**config.mk**
```make
export PLATFORM = asap7
export DESIGN_NAME = operand_bypass
export DESIGN_NICKNAME = d
export VERILOG_FILES = /design/src/rtl/bypass_pkg.sv /design/src/rtl/bypass_match.sv /design/src/rtl/operand_bypass.sv
export SDC_FILE = /design/constraint.sdc
export NUM_CORES = 1
export LEC_CHECK = 0
export ABC_AREA = 1
export BUFFER_PORTS_ARGS = -buffer_cell BUFx3_ASAP7_75t_R
export CORE_MARGIN = 1.2
export CORE_UTILIZATION = 50
export CORNER = BC
export CTS_BUF_LIST = BUFx4_ASAP7_75t_R BUFx8_ASAP7_75t_R BUFx16f_ASAP7_75t_R
export DETAILED_ROUTE_END_ITERATION = 10
export GPL_ROUTABILITY_DRIVEN = 0
export PLACE_DENSITY = 0.8
export RECOVER_POWER = 100
export REMOVE_ABC_BUFFERS = 1
export SLEW_MARGIN = 20
export SYNTH_ARGS = -nofsm -noshare
export SYNTH_HDL_FRONTEND = slang
export SYNTH_SLANG_ARGS = --single-unit
```
**constraint.sdc**
```tcl
# times in ps, capacitances in fF
create_clock -name clk -period 300 [get_ports clk]
set_clock_uncertainty 5 [all_clocks]
set_input_delay 60 -clock clk [delete_from_list [all_inputs] [get_ports clk]]
set_output_delay 60 -clock clk [all_outputs]
set_load 2 [all_outputs]
```
**src/rtl/bypass_pkg.sv**
```systemverilog
// Shared types and constants for the operand forwarding unit.
// Default REG_AW and the scoreboard entry layout.
package bypass_pkg;

  localparam int REG_AW_DEFAULT = 5;
  localparam int SEL_RF         = 0;

  // Per-stage control flags; the destination register is kept in a separate
  // array because its width is a per-instance parameter.
  typedef struct packed {
    logic valid;
    logic we;
    logic is_load;
  } sb_entry_t;

endpackage

```
**src/rtl/bypass_match.sv**
```systemverilog
// Priority match of one source operand against the in-flight scoreboard.
// The youngest (lowest index) matching stage wins; an immature load reports a stall.
module bypass_match
  import bypass_pkg::*;
#(
  parameter int WIDTH      = 32,
  parameter int STAGES     = 3,
  parameter int REG_AW     = REG_AW_DEFAULT,
  parameter int LOAD_STAGE = 1,
  parameter int SEL_W      = $clog2(STAGES + 1)
) (
  input  logic [STAGES-1:0]        ent_valid,
  input  logic [STAGES-1:0]        ent_we,
  input  logic [STAGES-1:0]        ent_load,
  input  logic [STAGES*REG_AW-1:0] ent_dest,
  input  logic [REG_AW-1:0]        addr,
  input  logic [WIDTH-1:0]         rf_data,
  input  logic [STAGES*WIDTH-1:0]  stage_data,
  output logic [SEL_W-1:0]         sel,
  output logic                     load_stall,
  output logic [WIDTH-1:0]         data
);

  logic [SEL_W-1:0] hit_sel_s;
  logic             hit_load_s;
  logic [WIDTH-1:0] hit_data_s;

  // Walk oldest to youngest so a younger match overrides an older one.
  always_comb begin
    hit_sel_s  = SEL_W'(SEL_RF);
    hit_load_s = 1'b0;
    hit_data_s = rf_data;
    for (int k = STAGES - 1; k >= 0; k--) begin
      if (ent_valid[k] && ent_we[k] && (addr != '0) &&
          (ent_dest[k*REG_AW +: REG_AW] == addr)) begin
        hit_sel_s  = SEL_W'(k + 1);
        hit_load_s = ent_load[k] && (k < LOAD_STAGE);
        hit_data_s = stage_data[k*WIDTH +: WIDTH];
      end else begin
        hit_sel_s  = hit_sel_s;
        hit_load_s = hit_load_s;
        hit_data_s = hit_data_s;
      end
    end
  end

  // A stalled operand falls back to the RF path; its value is not consumed.
  always_comb begin
    if (hit_load_s) begin
      sel        = SEL_W'(SEL_RF);
      load_stall = 1'b1;
      data       = rf_data;
    end else begin
      sel        = hit_sel_s;
      load_stall = 1'b0;
      data       = hit_data_s;
    end
  end

endmodule

```
**src/rtl/operand_bypass.sv**
```systemverilog
// Operand forwarding unit between ID and EX: scoreboard, issue qualification, stall.
// Optional statistics counters are enabled with `define BYPASS_STATS_EN.
module operand_bypass
  import bypass_pkg::*;
#(
  parameter int WIDTH      = 32,
  parameter int STAGES     = 3,
  parameter int REG_AW     = REG_AW_DEFAULT,
  parameter int LOAD_STAGE = 1
) (
  input  logic                          clk,
  input  logic                          rst_n,
  input  logic                          hold,
  input  logic                          flush,
  input  logic                          issue_valid,
  input  logic                          issue_we,
  input  logic                          issue_is_load,
  input  logic [REG_AW-1:0]             issue_dest,
  input  logic [REG_AW-1:0]             rs_addr,
  input  logic [REG_AW-1:0]             rt_addr,
  input  logic [WIDTH-1:0]              rs_rf_data,
  input  logic [WIDTH-1:0]              rt_rf_data,
  input  logic [STAGES*WIDTH-1:0]       stage_data,
  output logic [WIDTH-1:0]              rs_out,
  output logic [WIDTH-1:0]              rt_out,
  output logic [$clog2(STAGES+1)-1:0]   rs_sel,
  output logic [$clog2(STAGES+1)-1:0]   rt_sel,
`ifdef BYPASS_STATS_EN
  output logic [31:0]                   fwd_count,
  output logic [31:0]                   stall_count,
`endif
  output logic                          stall
);

  localparam int SEL_W = $clog2(STAGES + 1);

  sb_entry_t [STAGES-1:0]             ent_q, ent_d;
  logic      [STAGES-1:0][REG_AW-1:0] dest_q, dest_d;
  logic      [STAGES-1:0]             ent_valid_s, ent_we_s, ent_load_s;
  logic      [STAGES*REG_AW-1:0]      dest_flat_s;
  logic                               rs_stall_s, rt_stall_s, stall_s;

  // Unpack the scoreboard into flat vectors for the match units.
  always_comb begin
    for (int k = 0; k < STAGES; k++) begin
      ent_valid_s[k] = ent_q[k].valid;
      ent_we_s[k]    = ent_q[k].we;
      ent_load_s[k]  = ent_q[k].is_load;
    end
    dest_flat_s = dest_q;
  end

  bypass_match #(
    .WIDTH(WIDTH), .STAGES(STAGES), .REG_AW(REG_AW), .LOAD_STAGE(LOAD_STAGE), .SEL_W(SEL_W)
  ) u_match_rs (
    .ent_valid(ent_valid_s), .ent_we(ent_we_s), .ent_load(ent_load_s), .ent_dest(dest_flat_s),
    .addr(rs_addr), .rf_data(rs_rf_data), .stage_data(stage_data),
    .sel(rs_sel), .load_stall(rs_stall_s), .data(rs_out)
  );

  bypass_match #(
    .WIDTH(WIDTH), .STAGES(STAGES), .REG_AW(REG_AW), .LOAD_STAGE(LOAD_STAGE), .SEL_W(SEL_W)
  ) u_match_rt (
    .ent_valid(ent_valid_s), .ent_we(ent_we_s), .ent_load(ent_load_s), .ent_dest(dest_flat_s),
    .addr(rt_addr), .rf_data(rt_rf_data), .stage_data(stage_data),
    .sel(rt_sel), .load_stall(rt_stall_s), .data(rt_out)
  );

  // A flushed instruction never stalls; it simply becomes a bubble.
  assign stall_s = (rs_stall_s | rt_stall_s) & issue_valid & ~flush;
  assign stall   = stall_s;

  // Shift the scoreboard one stage unless frozen by hold.
  always_comb begin
    ent_d  = ent_q;
    dest_d = dest_q;
    if (!hold) begin
      ent_d[0].valid   = issue_valid & ~stall_s & ~flush;
      ent_d[0].we      = issue_we;
      ent_d[0].is_load = issue_is_load;
      dest_d[0]        = issue_dest;
      for (int k = 1; k < STAGES; k++) begin
        ent_d[k]  = ent_q[k-1];
        dest_d[k] = dest_q[k-1];
      end
    end else begin
      ent_d  = ent_q;
      dest_d = dest_q;
    end
  end

  // Scoreboard state register.
  always_ff @(posedge clk or negedge rst_n) begin
    if (!rst_n) begin
      ent_q  <= '0;
      dest_q <= '0;
    end else begin
      ent_q  <= ent_d;
      dest_q <= dest_d;
    end
  end

`ifdef BYPASS_STATS_EN
  logic [31:0] fwd_count_q, fwd_count_d;
  logic [31:0] stall_count_q, stall_count_d;
  logic        fwd_evt_s, stall_evt_s;

  assign fwd_evt_s   = ~hold & issue_valid & ~stall_s & ((rs_sel != '0) | (rt_sel != '0));
  assign stall_evt_s = ~hold & stall_s;

  // Saturating event counters.
  always_comb begin
    if (fwd_evt_s && (fwd_count_q != 32'hFFFF_FFFF)) begin
      fwd_count_d = fwd_count_q + 32'd1;
    end else begin
      fwd_count_d = fwd_count_q;
    end
    if (stall_evt_s && (stall_count_q != 32'hFFFF_FFFF)) begin
      stall_count_d = stall_count_q + 32'd1;
    end else begin
      stall_count_d = stall_count_q;
    end
  end

  // Counter state register.
  always_ff @(posedge clk or negedge rst_n) begin
    if (!rst_n) begin
      fwd_count_q   <= 32'd0;
      stall_count_q <= 32'd0;
    end else begin
      fwd_count_q   <= fwd_count_d;
      stall_count_q <= stall_count_d;
    end
  end

  assign fwd_count   = fwd_count_q;
  assign stall_count = stall_count_q;
`endif

endmodule
```
After elaboration in Yosys (flattened, before gate mapping)
Index checks and enable logic that the tools add are counted.
{ "totals": {"in_bits": 182, "ramBits": 0, "romBits": 0, "register_bits": 22, "out_inout_bits": 69, "wordCells": 60, "latch_bits": 0, "memories": 0} }
{ "op_classes": {"n_lt_le_gt_ge": 0, "shifts": 0, "eq_ne": 6, "addsub": 0, "muxes": 20, "bitwise_logic": 7, "n_mul": 0, "n_reduce_logical": 17, "n_div": 0} }
{ "ops": {"columns": ["cell", "count"], "rows": [
  ["32-bit 2-to-1 mux", 8],
  ["5-bit == test", 6],
  ["2-bit 2-to-1 mux", 8],
  ["1-bit logical AND", 15],
  ["5-bit nonzero test", 2],
  ["1-bit AND", 4],
  ["1-bit 2-to-1 mux", 4],
  ["1-bit inverter", 2],
  ["1-bit OR", 1]
]} }

Longest topological paths before layout
Gate-level depths: netlist (run 1).
{ "depth": {"word_depth": 11, "ltp_mapped": 11} }

By module
A second synthesis (run 1) with hierarchy kept.
{ "unflattened": {"cells_unflattened": 943, "hier_area_um2": 98.196} }
{ "modules_own_cells": {"columns": ["mod", "cells_each", "area_each_um2", "instances"], "rows": [
  ["bypass_match", 418, 41.159, 2],
  ["operand_bypass", 107, 15.878, 1]
]} }

Least setup slack after synthesis (run 1)
OpenSTA, ideal clock, no wires.
{ "synth_timing": {"path_type": "input-to-output", "start": "input port rt_addr[4]", "end": "output port rt_out[10]", "stages": 11, "arrival_time_ps": 214.1, "t_required_ps": 235.0, "slack_ps": 20.9, "cell_sequence": "BUFx3 > INVx3 > NAND2x1 > NOR2x1 > NOR2x2 > NAND2x2 > INVx3 > BUFx3 > NOR3x1 > OAI21x1 > NAND2x1"} }
{ "synth_between": {"elab_chain_len": 7} }
{ "synth_lines": {"columns": ["item", "line_no", "source"], "rows": [
  ["start, declared", "operand_bypass.sv:20", "input logic [REG_AW-1:0] rt_addr,"],
  ["5-bit nonzero test", "bypass_match.sv:34", "if (ent_valid[k] && ent_we[k] && (addr != '0) &&"],
  ["1-bit logical AND (2 in a row)", "bypass_match.sv:34", null],
  ["32-bit 2-to-1 mux (3 in a row)", "bypass_match.sv:34", null],
  ["32-bit 2-to-1 mux *", "bypass_match.sv:49", "if (hit_load_s) begin"],
  ["end, declared", "operand_bypass.sv:25", "output logic [WIDTH-1:0] rt_out,"]
]} }
Mark *: on every way between the ends. The rest lies on a longest branch, timed or not.

Worst setup path in the final report (run 1)
{ "layout_timing": {"start": "register dest_q, in the netlist dest_flat_s[6]", "end": "output port rt_out[26]"} }
{ "layout_between": {"elab_chain_len": 5} }
{ "layout_lines": {"columns": ["item", "line_no", "source"], "rows": [
  ["start, declared", "operand_bypass.sv:38", "logic [STAGES-1:0][REG_AW-1:0] dest_q, dest_d;"],
  ["start signal, assigned", "operand_bypass.sv:99", "dest_q <= dest_d;"],
  ["5-bit == test", "bypass_match.sv:35", "(ent_dest[k*REG_AW +: REG_AW] == addr)) begin"],
  ["1-bit logical AND", "bypass_match.sv:34", null],
  ["32-bit 2-to-1 mux (2 in a row)", "bypass_match.sv:34", null],
  ["32-bit 2-to-1 mux", "bypass_match.sv:49", null]
]} }
No other way between the ends.

==> impl_results.md, run 1 <==
* Tcrit/Tclk final at 107%
* First-iteration detailed-routing DRC count at 164
* Gr usage total at 13.3%
* Critical-path cell list: XOR2x2 > NAND2x1 > NOR2x1 > NAND2x2 > NAND2x2 > BUFx12f > OAI21x1 > OAI21x1 > NAND2x1 > BUFx3
* Routed length per instance at 2.21 µm
* Post-layout net count at 1410
* Number of global-route vias before repair at 8687
* Reg2reg path depth at 10
* CTS tree: built
* Crit path kind: reg -> out
* Worst vdd ir at 2280 µV
* Post-route setup slack at -20.9 ps
* Slew headroom at 70.3%
* CTS Buf Count at 3
* Max cap viols at 0
* Via count at 9255
* Die Span X at 16.2 µm
* Worst-margin pin slew at 95.1 ps
* Hold Violations, Final at 0
* Largest net degree at the start of global routing at 32
* Fin cells at 1327
* # IOs at 251
* WL final at 2940 µm
* Register bit total from synthesis at 22
* Initial Util at 51.5%
* Pwr Total at 727 µW
* Worst R2R Setup Slack at 80 ps
* YS warnings at 1
* Maximum fanout along the worst path at 16
* WP data required at 235 ps
* CP Capture Type: primary output
* Drt pass-1 iters at 4
* Vias per cell at 6.97
* # DRC at 0
* Hold_buf cts at 0
* Hpwl dp at 2330 µm
* Slowest stage delay, CP at 54 ps
* Setup violators final at 69
* Hold_ws at 23.8 ps
* RR Endpoint: ent_q[2]
* Status: finished, violations left
* Synth unique cells at 29
* Top FF cell, synth: DFFASRHQNx1
* Crit path buffers/inverters at 2
* H-tree Lvls at 1
* Syn-to-layout area delta at 38.5%
* CTS root buffer: BUFx4
* Skew-Pair Late Insertion Delay at 39 ps
* Final instance area at 132 µm²
* Final Max Slew Viols at 0
* Tmin final at 321 ps
* Worst setup SP type: flop
* Pwr dens at 5510 nW/µm²
* Clock Pin Slew Worst Setup and Hold Paths at 18 ps
* Register area share after synthesis at 8.75%
* Mapped Cells at 906
* Dpl cells at 1283
* CTS sink count at 22
* Unrepaired setup endpoints after global routing: yes
* Core footprint at 185 µm²
* GRT Residual Overflow at 0
* Die area at 263 µm²
* Launch point of the worst reg-to-reg path: dest_flat_s[1]
* Synthesized area per cell at 0.105 µm²
* Hold Path Class: in -> async
* Share of layout cells above drive strength 1 at 36.1%
* Ant. Diodes at 0
* Critical path origin: dest_flat_s[6]
* Fmax at 3120 MHz
* Dpl cell area at 124 µm²
* Port buffer count at 250
* Failing checks: setup timing
* CP top delay family: simple AND/OR/NAND/NOR gates
* Rows at 50
* LEAKAGE at 90.4 nW
* Slowest CP cell: DFFASRHQNx1
* Asr flop ratio synth at 100%
* # fillers at 951
* Post-route ant nets at 0
* Pre-CTS setup slack at 1.31 ps
* Clock buffer depth at 2
* Die height at 16.2 µm
* First-pass GRT wire length at 4520 µm
* Worst path arrival time at 256 ps
* Mapped cell area at 95.3 µm²
-- timing repair --
item,in CTS,in global routing
setup buffers,31,3
setup endpoints to repair,69,69
resized for setup,56,14
gates cloned,6,0
pin swaps,27,13
-- final cells by class --
type	count	area [µm²]	area share, %
multi-input combinational	695	77.6	58.8
timing repair buffer	366	36.4	27.6
inverter	118	5.34	4.04
clock buffer	4	0.481	0.364
tie	22	0.962	0.729
sequential	22	8.34	6.32
tap	100	2.92	2.21
-- flip-flops by register name, summed over array words and instances, names as in the netlist --
register and cells:
dest_flat_s 15, ent_load_s 1, ent_q 6
-- synthesized netlist by cell type, types with 2 or more instances --
| cell type | number | area, µm² |
|---|---|---|
| AND2x2 | 12 | 1.05 |
| AND3x1 | 32 | 2.80 |
| AND4x1 | 31 | 3.16 |
| AO21x1 | 16 | 1.40 |
| AOI21x1 | 40 | 4.67 |
| AOI22x1 | 2 | 0.292 |
| BUFx2 | 36 | 2.62 |
| BUFx3 | 29 | 2.54 |
| BUFx5 | 2 | 0.233 |
| BUFx6f | 3 | 0.437 |
| DFFASRHQNx1 | 22 | 8.34 |
| INVx1 | 115 | 5.03 |
| INVx3 | 2 | 0.146 |
| NAND2x1 | 97 | 8.49 |
| NAND2x2 | 5 | 0.729 |
| NAND3x1 | 71 | 11.4 |
| NOR2x1 | 198 | 17.3 |
| NOR2x2 | 4 | 0.583 |
| NOR3x1 | 32 | 5.13 |
| OA21x2 | 3 | 0.306 |
| OAI21x1 | 129 | 15.0 |
| XNOR2x2 | 5 | 0.802 |
| XOR2x2 | 14 | 2.25 |
-- worst register-to-register path, stage by stage (launching register included) --
cell         delay (ps)
DFFASRHQNx1          49
BUFx3                19
OA21x2               18
NAND2x1              10
NOR2x1               15
BUFx3                21
NAND2x2              16
BUFx6f               21
AOI21x1              11
BUFx3                16
OAI22x1               8
-- layout by cell type (no fill, tap or decap), types with 2 or more instances in the layout --
master,instances
NOR2x2,18
NOR3x2,3
NAND2x1,94
AND3x1,32
NAND3x1,69
NOR2x1,184
BUFx4,3
AOI21x1,40
BUFx6f,45
BUFx3,303
TIEHIx1,22
AND4x1,31
AND2x2,11
BUFx2,4
NOR3x1,29
AOI22x1,2
DFFASRHQNx1,22
BUFx12f,9
BUFx4f,4
NAND2x2,8
XOR2x2,14
OA21x2,3
NAND3x2,2
INVx2,3
XNOR2x2,5
AO21x1,16
OAI21x1,129
INVx1,112
-- layer usage --
metal  vias to the layer above  track usage, %  wire (µm)
M1                        3539               -          -
M2                        4773            29.7        914
M3                         782            27.2       1380
M4                         157            3.41        473
M5                           4            4.26        173
M6                           0               0          0
M7                           -               0          0
-- worst max-delay path by stage --
stage          depth (start not counted)    endpoint  slack [ps]
3_3_place_gp                          12  rs_out[10]           4
5_1_grt                               10   rt_out[7]         -27
6_report                              10  rt_out[26]         -21
2_1_floorplan                          8  rt_out[31]        -125
3_5_place_dp                          11  rt_out[31]           1
4_1_cts                               11  rs_out[10]         -14
-- cells by family (layout without fill, tap and decap cells) --
family                    after synthesis  after routing  share of synthesized area [%]
AOI/OAI and AO/OA                     192            192                           23.1
DFF                                    22             22                           8.75
xor gates and xnor gates               19             19                           3.20
buffers and inverters                 188            488                           11.6
other                                   1             22                         0.0459
and+or+nand+nor                       484            484                           53.3
-- where the power goes --
| group | total (mW) | switching (mW) | internal, mW |
|---|---|---|---|
| Combinational | 0.538 | 0.286 | 0.252 |
| Sequential | 0.116 | 0.0138 | 0.103 |
| Clock | 0.0730 | 0.0340 | 0.0390 |
| Total | 0.727 | 0.334 | 0.393 |
-- metrics by stage --
step	TNS, ps	utilization (%)
2_1_floorplan	-7450	-
3_3_place_gp	0	67.2
3_5_place_dp	0	67.2
4_1_cts	-733	70.8
5_1_grt	-1568	71.3
6_report	-1065	71.3
Note: power is estimated with default switching activity, not from simulation.
==> inputs of run 2 (changes only) <==
--- a/config.mk
+++ b/config.mk
@@ -7,10 +7,12 @@
 export LEC_CHECK = 0
 export ABC_AREA = 1
 export BUFFER_PORTS_ARGS = -buffer_cell BUFx3_ASAP7_75t_R
+export CAP_MARGIN = 20
 export CORE_MARGIN = 1.2
 export CORE_UTILIZATION = 50
 export CORNER = BC
 export CTS_BUF_LIST = BUFx4_ASAP7_75t_R BUFx8_ASAP7_75t_R BUFx16f_ASAP7_75t_R
+export CTS_CLUSTER_SIZE = 28
 export DETAILED_ROUTE_END_ITERATION = 10
 export GPL_ROUTABILITY_DRIVEN = 0
 export PLACE_DENSITY = 0.8
==> constraint.sdc (replaced) <==
# times in ps, capacitances in fF
create_clock -name clk -period 405 [get_ports clk]
set_clock_uncertainty 5 [all_clocks]
set_input_delay 81 -clock clk [delete_from_list [all_inputs] [get_ports clk]]
set_output_delay 81 -clock clk [all_outputs]
set_load 2 [all_outputs]
==> run 2 against run 1 <==
The flow now finishes without violations. Non-clock buffer count shrank 81. Routed wire length shrank 5.6%. Largest cell class unchanged. Via count shrank 5.0%.
==> impl_results.md, run 2 (same netlist as run 1, synthesis figures left out) <==
* Pwr dens at 4040 nW/µm² (-27%)
* WL final at 2770 µm (-5.6%)
* Drt pass-1 iters at 4 (unchanged)
* # IOs at 251 (unchanged)
* Largest net degree at the start of global routing at 34 (+6.3%)
* Worst setup SP type: flop
* Number of global-route vias before repair at 8269 (-4.8%)
* Pwr Total at 478 µW (-34%)
* CTS Buf Count at 3 (unchanged)
* Vias per cell at 7.05 (+1.1%)
* H-tree Lvls at 1 (unchanged)
* # fillers at 1079 (+13%)
* Launch point of the worst reg-to-reg path: dest_flat_s[2]
* Routed length per instance at 2.23 µm (+0.56%)
* Hold Path Class: reg -> reg
* Worst path arrival time at 300 ps (+44 ps)
* First-iteration detailed-routing DRC count at 97 (-41%)
* Die Span X at 16.2 µm (unchanged)
* Initial Util at 51.5% (unchanged)
* PostCTS Resize Cnt at 0 (-100%)
* Most frequent cells in the layout: BUFx3 (212), NOR2x1 (198), OAI21x1 (129)
* Skew-Pair Late Insertion Delay at 40 ps (about the same)
* Hold Violations, Final at 0 (unchanged)
* Status: complete, no violations
* Ant. Diodes at 0 (unchanged)
* Fmax at 2590 MHz
* Sw Pwr at 231 µW (-31%)
* Crit path kind: reg -> out
* Share of layout cells above drive strength 1 at 29.1% (-7.0 points)
* Final Max Slew Viols at 0 (unchanged)
* # DRC at 0 (unchanged)
* Port buffer count at 250 (unchanged)
* Comb pwr share at 69.7% (-4.2 points)
* Tmin final at 386 ps
* Clk pwr share at 11.4% (+1.4 points)
* HP Start: ent_q[2]
* Worst vdd ir at 1880 µV (-17%)
* Slew headroom at 58.5% (-12 points)
* Final Util at 64.0% (-7.3 points)
* Setup violators final at 0 (-100%)
* Critical path origin: dest_flat_s[13]
* Post-route ant nets at 0 (unchanged)
* Pint at 247 µW (-37%)
* Syn-to-layout area delta at 24.2%
* Hold_buf cts at 0 (unchanged)
* Via count at 8788 (-5.0%)
* Die area at 263 µm² (unchanged)
* CTS sink count at 22 (unchanged)
* Clock Pin Slew Worst Setup and Hold Paths at 18 ps (about the same)
* Die height at 16.2 µm (unchanged)
* Most common cell after layout, fill and taps aside: BUFx3
* Number of flip-flops in the largest register at 15 (unchanged)
* Max cap viols at 0 (unchanged)
* Post-layout net count at 1329 (-5.7%)
* CTS tree: built
* First-pass GRT wire length at 4230 µm (-6.3%)
* Worst-margin pin slew at 133 ps (+37.8 ps)
* WP data required at 319 ps (+84 ps)
* Maximum fanout along the worst path at 33 (+17)
* Sequential power share at 18.9% (+2.9 points)
* GRT Residual Overflow at 0 (unchanged)
* CTS root buffer: BUFx4
* Hpwl dp at 2190 µm (-6.0%)
* LEAKAGE at 72.5 nW (-20%)
* Switching share of power at 48.4% (+2.5 points)
* Core footprint at 185 µm² (unchanged)
* Setup bufs post-CTS at 0 (-100%)
* CP Capture Type: primary output
* Unrepaired setup endpoints after global routing: no
* Clock buffer depth at 2 (unchanged)
* Gr usage total at 12.5% (-0.84 points)
* Tcrit/Tclk final at 95.3%
* Rows at 50 (unchanged)
-- run 2: metal layers --
metal	track usage, %	wire length, µm	vias up	part of all wire, %
M6	0	0	0	0
M5	4.47	172	2	6.2
M3	24.6	1260	746	45
M1	-	-	3380	-
M4	3.32	433	146	16
M7	0	0	-	0
M2	28.4	906	4514	33
-- run 2: path summary, 6_finish.rpt --
kind	end	slack, ps	depth (start not counted)
max	rs_out[31]	19	11
min	ent_q[2]	39	1
max reg2reg	ent_q[2]	153	8
min reg2reg	ent_q[2]	39	1
max in group asynchronous	dest_flat_s[7]	336	1
min in group asynchronous	ent_q[2]	44	1
-- run 2: layout make-up --
| class | instances | area [µm²] | share of cell area [%] |
|---|---|---|---|
| clock buffers | 4 | 0.481 | 0.406 |
| well taps | 100 | 2.92 | 2.46 |
| repair buffers | 285 | 24.7 | 20.9 |
| tie cells | 22 | 0.962 | 0.813 |
| multi-input cells | 695 | 75.8 | 64.0 |
| inverters | 118 | 5.22 | 4.41 |
| flip-flops and latches | 22 | 8.34 | 7.04 |
-- run 2: power by group through the flow --
stage               sequential [mW]  clock (mW)  combinational, mW
floorplan                    0.0903           0              0.207
global route                 0.0912      0.0579              0.345
CTS                          0.0905      0.0554              0.341
finish                       0.0905      0.0545              0.333
detailed placement           0.0922           0              0.341
global placement             0.0921           0              0.338
-- run 2: stage by stage --
step / setup slack (ps) / cells / TNS (ps) / instance area (µm²) / hold slack, ps
after detailed placement: 37.0 / 1242 / 0 / 119 / 39.0
final: 19.0 / 1246 / 0 / 118 / 39.3
after CTS: 35.3 / 1246 / 0 / 120 / 39.1
after global routing: 11.1 / 1246 / 0 / 118 / 40.6
after floorplan: -62.3 / 857 / -3033 / 90.4 / 37.4
after global placement: 40.0 / 1242 / 0 / 119 / 38.6
-- run 2: worst max-delay path, cell delays in order (launching register included) --
cell	delay, ps
DFFASRHQNx1	51
XOR2x2	25
NAND2x1	12
INVx1	8
NAND2x1	8
BUFx3	43
NOR2x1	24
NAND2x1	14
NOR2x1	12
AOI21x1	11
NAND2x1	8
BUFx3	15
==> inputs of run 3 (changes only) <==
--- a/config.mk
+++ b/config.mk
@@ -9,13 +9,13 @@
 export BUFFER_PORTS_ARGS = -buffer_cell BUFx3_ASAP7_75t_R
 export CAP_MARGIN = 20
 export CORE_MARGIN = 1.2
-export CORE_UTILIZATION = 50
+export CORE_UTILIZATION = 49
 export CORNER = BC
 export CTS_BUF_LIST = BUFx4_ASAP7_75t_R BUFx8_ASAP7_75t_R BUFx16f_ASAP7_75t_R
 export CTS_CLUSTER_SIZE = 28
 export DETAILED_ROUTE_END_ITERATION = 10
 export GPL_ROUTABILITY_DRIVEN = 0
-export PLACE_DENSITY = 0.8
+export PLACE_DENSITY = 0.82
 export RECOVER_POWER = 100
 export REMOVE_ABC_BUFFERS = 1
 export SLEW_MARGIN = 20
==> constraint.sdc (replaced) <==
# times in ps, capacitances in fF
create_clock -name clk -period 350 [get_ports clk]
set_clock_uncertainty 5 [all_clocks]
set_input_delay 70 -clock clk [delete_from_list [all_inputs] [get_ports clk]]
set_output_delay 70 -clock clk [all_outputs]
set_load 2 [all_outputs]
==> run 3 against run 2 <==
Routed wire length grew 2.6%. Cell area grew 2.9%. Core utilization shrank 0.18 points. Clock-buffer cell count is the same. Combinational power grew 22%. Global-route usage is essentially flat. First-iteration DRC count grew 110%. Cell count grew 1.9%. Clock power grew 14%. Power grew 20%. Sequential cell count is the same. Register-to-register slack lost 22 ps.
==> impl_results.md, run 3 (same netlist as run 1, synthesis figures left out) <==
* Initial Util at 49.9% (-1.6 points)
* CTS sink count at 22 (unchanged)
* Rows at 51 (+2.0%)
* Hpwl dp at 2290 µm (+4.6%)
* WP data required at 275 ps (-44 ps)
* Via count at 9000 (+2.4%)
* Slew headroom at 71.2% (+13 points)
* # IOs at 251 (unchanged)
* Pwr dens at 4700 nW/µm² (+16%)
* CTS tree: built
* Final Max Slew Viols at 0 (unchanged)
* H-tree Lvls at 1 (unchanged)
* CTS root buffer: BUFx4
* Worst setup SP type: flop
* Maximum fanout along the worst path at 20 (-39%)
* Port buffer count at 250 (unchanged)
* Slowest CP cell: DFFASRHQNx1
* Share of layout cells above drive strength 1 at 30.7% (+1.6 points)
* Status: complete, no violations
* Worst R2R Setup Slack at 131 ps (-22 ps)
* RR Endpoint: ent_q[2]
* Worst-margin pin slew at 92.2 ps (-40.7 ps)
* Most frequent cells in the layout: BUFx3 (280), NOR2x1 (198), OAI21x1 (129)
* Tmin final at 345 ps
* GRT Residual Overflow at 0 (unchanged)
* CTS Buf Count at 3 (unchanged)
* LEAKAGE at 77.2 nW (+6.5%)
* CP most frequent cell: NOR2x1
* Die height at 16.3 µm (+0.86%)
* Hold Path Class: in -> async
* Die area at 267 µm² (+1.7%)
* Die Span X at 16.3 µm (+0.86%)
* Launch point of the worst reg-to-reg path: dest_flat_s[0]
* Critical-path cell list: XNOR2x2 > AO21x1 > NOR2x1 > NAND3x1 > BUFx6f > NOR2x1 > NOR2x1 > NAND2x1 > BUFx3
* Clock buffer depth at 2 (unchanged)
* Crit path kind: reg -> out
* Tcrit/Tclk final at 98.6%
* Final instance area at 122 µm² (+2.9%)
* First-iteration detailed-routing DRC count at 204 (+110%)
* Skew-Pair Late Insertion Delay at 39 ps (about the same)
* Setup violators final at 0 (unchanged)
* Routed length per instance at 2.24 µm (+0.69%)
* Slowest stage delay, CP at 56 ps (+5 ps)
* Hold Violations, Final at 0 (unchanged)
* Number of global-route vias before repair at 8224 (-0.54%)
* Worst vdd ir at 2100 µV (+12%)
* # DRC at 0 (unchanged)
* First-pass GRT wire length at 4290 µm (+1.5%)
* Drt pass-1 iters at 4 (unchanged)
* Fmax at 2900 MHz
* Post-layout net count at 1351 (+1.7%)
* Number of flip-flops in the largest register at 15 (unchanged)
* Core footprint at 191 µm² (+3.2%)
* Max cap viols at 0 (unchanged)
* Reg2reg path depth at 7 (-1)
* CP Capture Type: primary output
* Vias per cell at 7.09 (+0.48%)
* # fillers at 1080 (+0.093%)
* Post-route ant nets at 0 (unchanged)
* Total negative slack at 0 ps (unchanged)
* Most common cell after layout, fill and taps aside: BUFx3
* Gr usage total at 12.5% (about the same)
* Syn-to-layout area delta at 27.9%
* Dpl cell area at 120 µm² (+0.88%)
* Ant. Diodes at 0 (unchanged)
* Clock Pin Slew Worst Setup and Hold Paths at 18 ps (about the same)
* WL final at 2850 µm (+2.6%)
* Largest net degree at the start of global routing at 32 (-5.9%)
* Pwr Total at 572 µW (+20%)
* Worst path arrival time at 270 ps (-30 ps)
==> run 3: per-layer routing <==
metal | global-route usage [%] | wire (µm) | vias up | part of all wire, %
M1 | - | - | 3424 | -
M2 | 27.1 | 841 | 4648 | 30
M3 | 25.2 | 1330 | 761 | 47
M4 | 4.10 | 480 | 163 | 17
M5 | 4.33 | 188 | 2 | 6.6
M6 | 0 | 0 | 2 | 0
M7 | 0 | 2 | - | 0.070
==> run 3: layout make-up <==
type / instances / area [µm²] / area share (%)
Inverter: 118 / 5.25 / 4.31
Tap cell: 102 / 2.97 / 2.44
Multi-Input combinational cell: 695 / 75.9 / 62.3
Tie cell: 22 / 0.962 / 0.790
Timing Repair Buffer: 307 / 28.0 / 23.0
Sequential cell: 22 / 8.34 / 6.84
Clock buffer: 4 / 0.481 / 0.395
==> run 3: worst max-delay path, delay by kind of cell (launching register included) <==
kind	cells	cell delay [ps]
buffers and inverters	2	35
and+or+nand+nor	5	73
AOI/OAI and AO/OA	1	18
xor gates and xnor gates	1	30
DFF	1	56
==> run 3: what timing repair did <==
item,in CTS,in global routing
hold buffers,0,0
setup buffers,0,16
endpoints found under the setup margin,0,46
gates resized for setup,0,2
==> run 3: how the worst max path moves through the flow <==
stage	start	endpoint	slack [ps]	cells past startpoint
final	dest_flat_s[1]	rt_out[29]	5	9
after global placement	rs_addr[0]	rs_out[11]	24	12
after detailed placement	rt_addr[0]	rt_out[31]	19	12
after CTS	dest_flat_s[7]	rt_out[31]	3	10
after global routing	dest_flat_s[2]	rs_out[15]	-0.06	10
after floorplan	rt_addr[2]	rt_out[31]	-95	8
==> run 3: report_power, final <==
part	internal, mW	total [mW]	switching [mW]
combinational	0.180	0.407	0.227
sequential	0.0880	0.103	0.0153
clock	0.0334	0.0623	0.0289
==> run 3: through the flow <==
step	cells	hold WS, ps	setup WS (ps)	util, %
2_1_floorplan	857	37.4	-95.3	-
3_3_place_gp	1250	38.9	24.0	62.9
3_5_place_dp	1250	39.8	19.5	62.9
4_1_cts	1254	28.8	2.52	63.1
5_1_grt	1270	33.8	-0.0567	63.8
6_report	1270	34.2	5.06	63.8
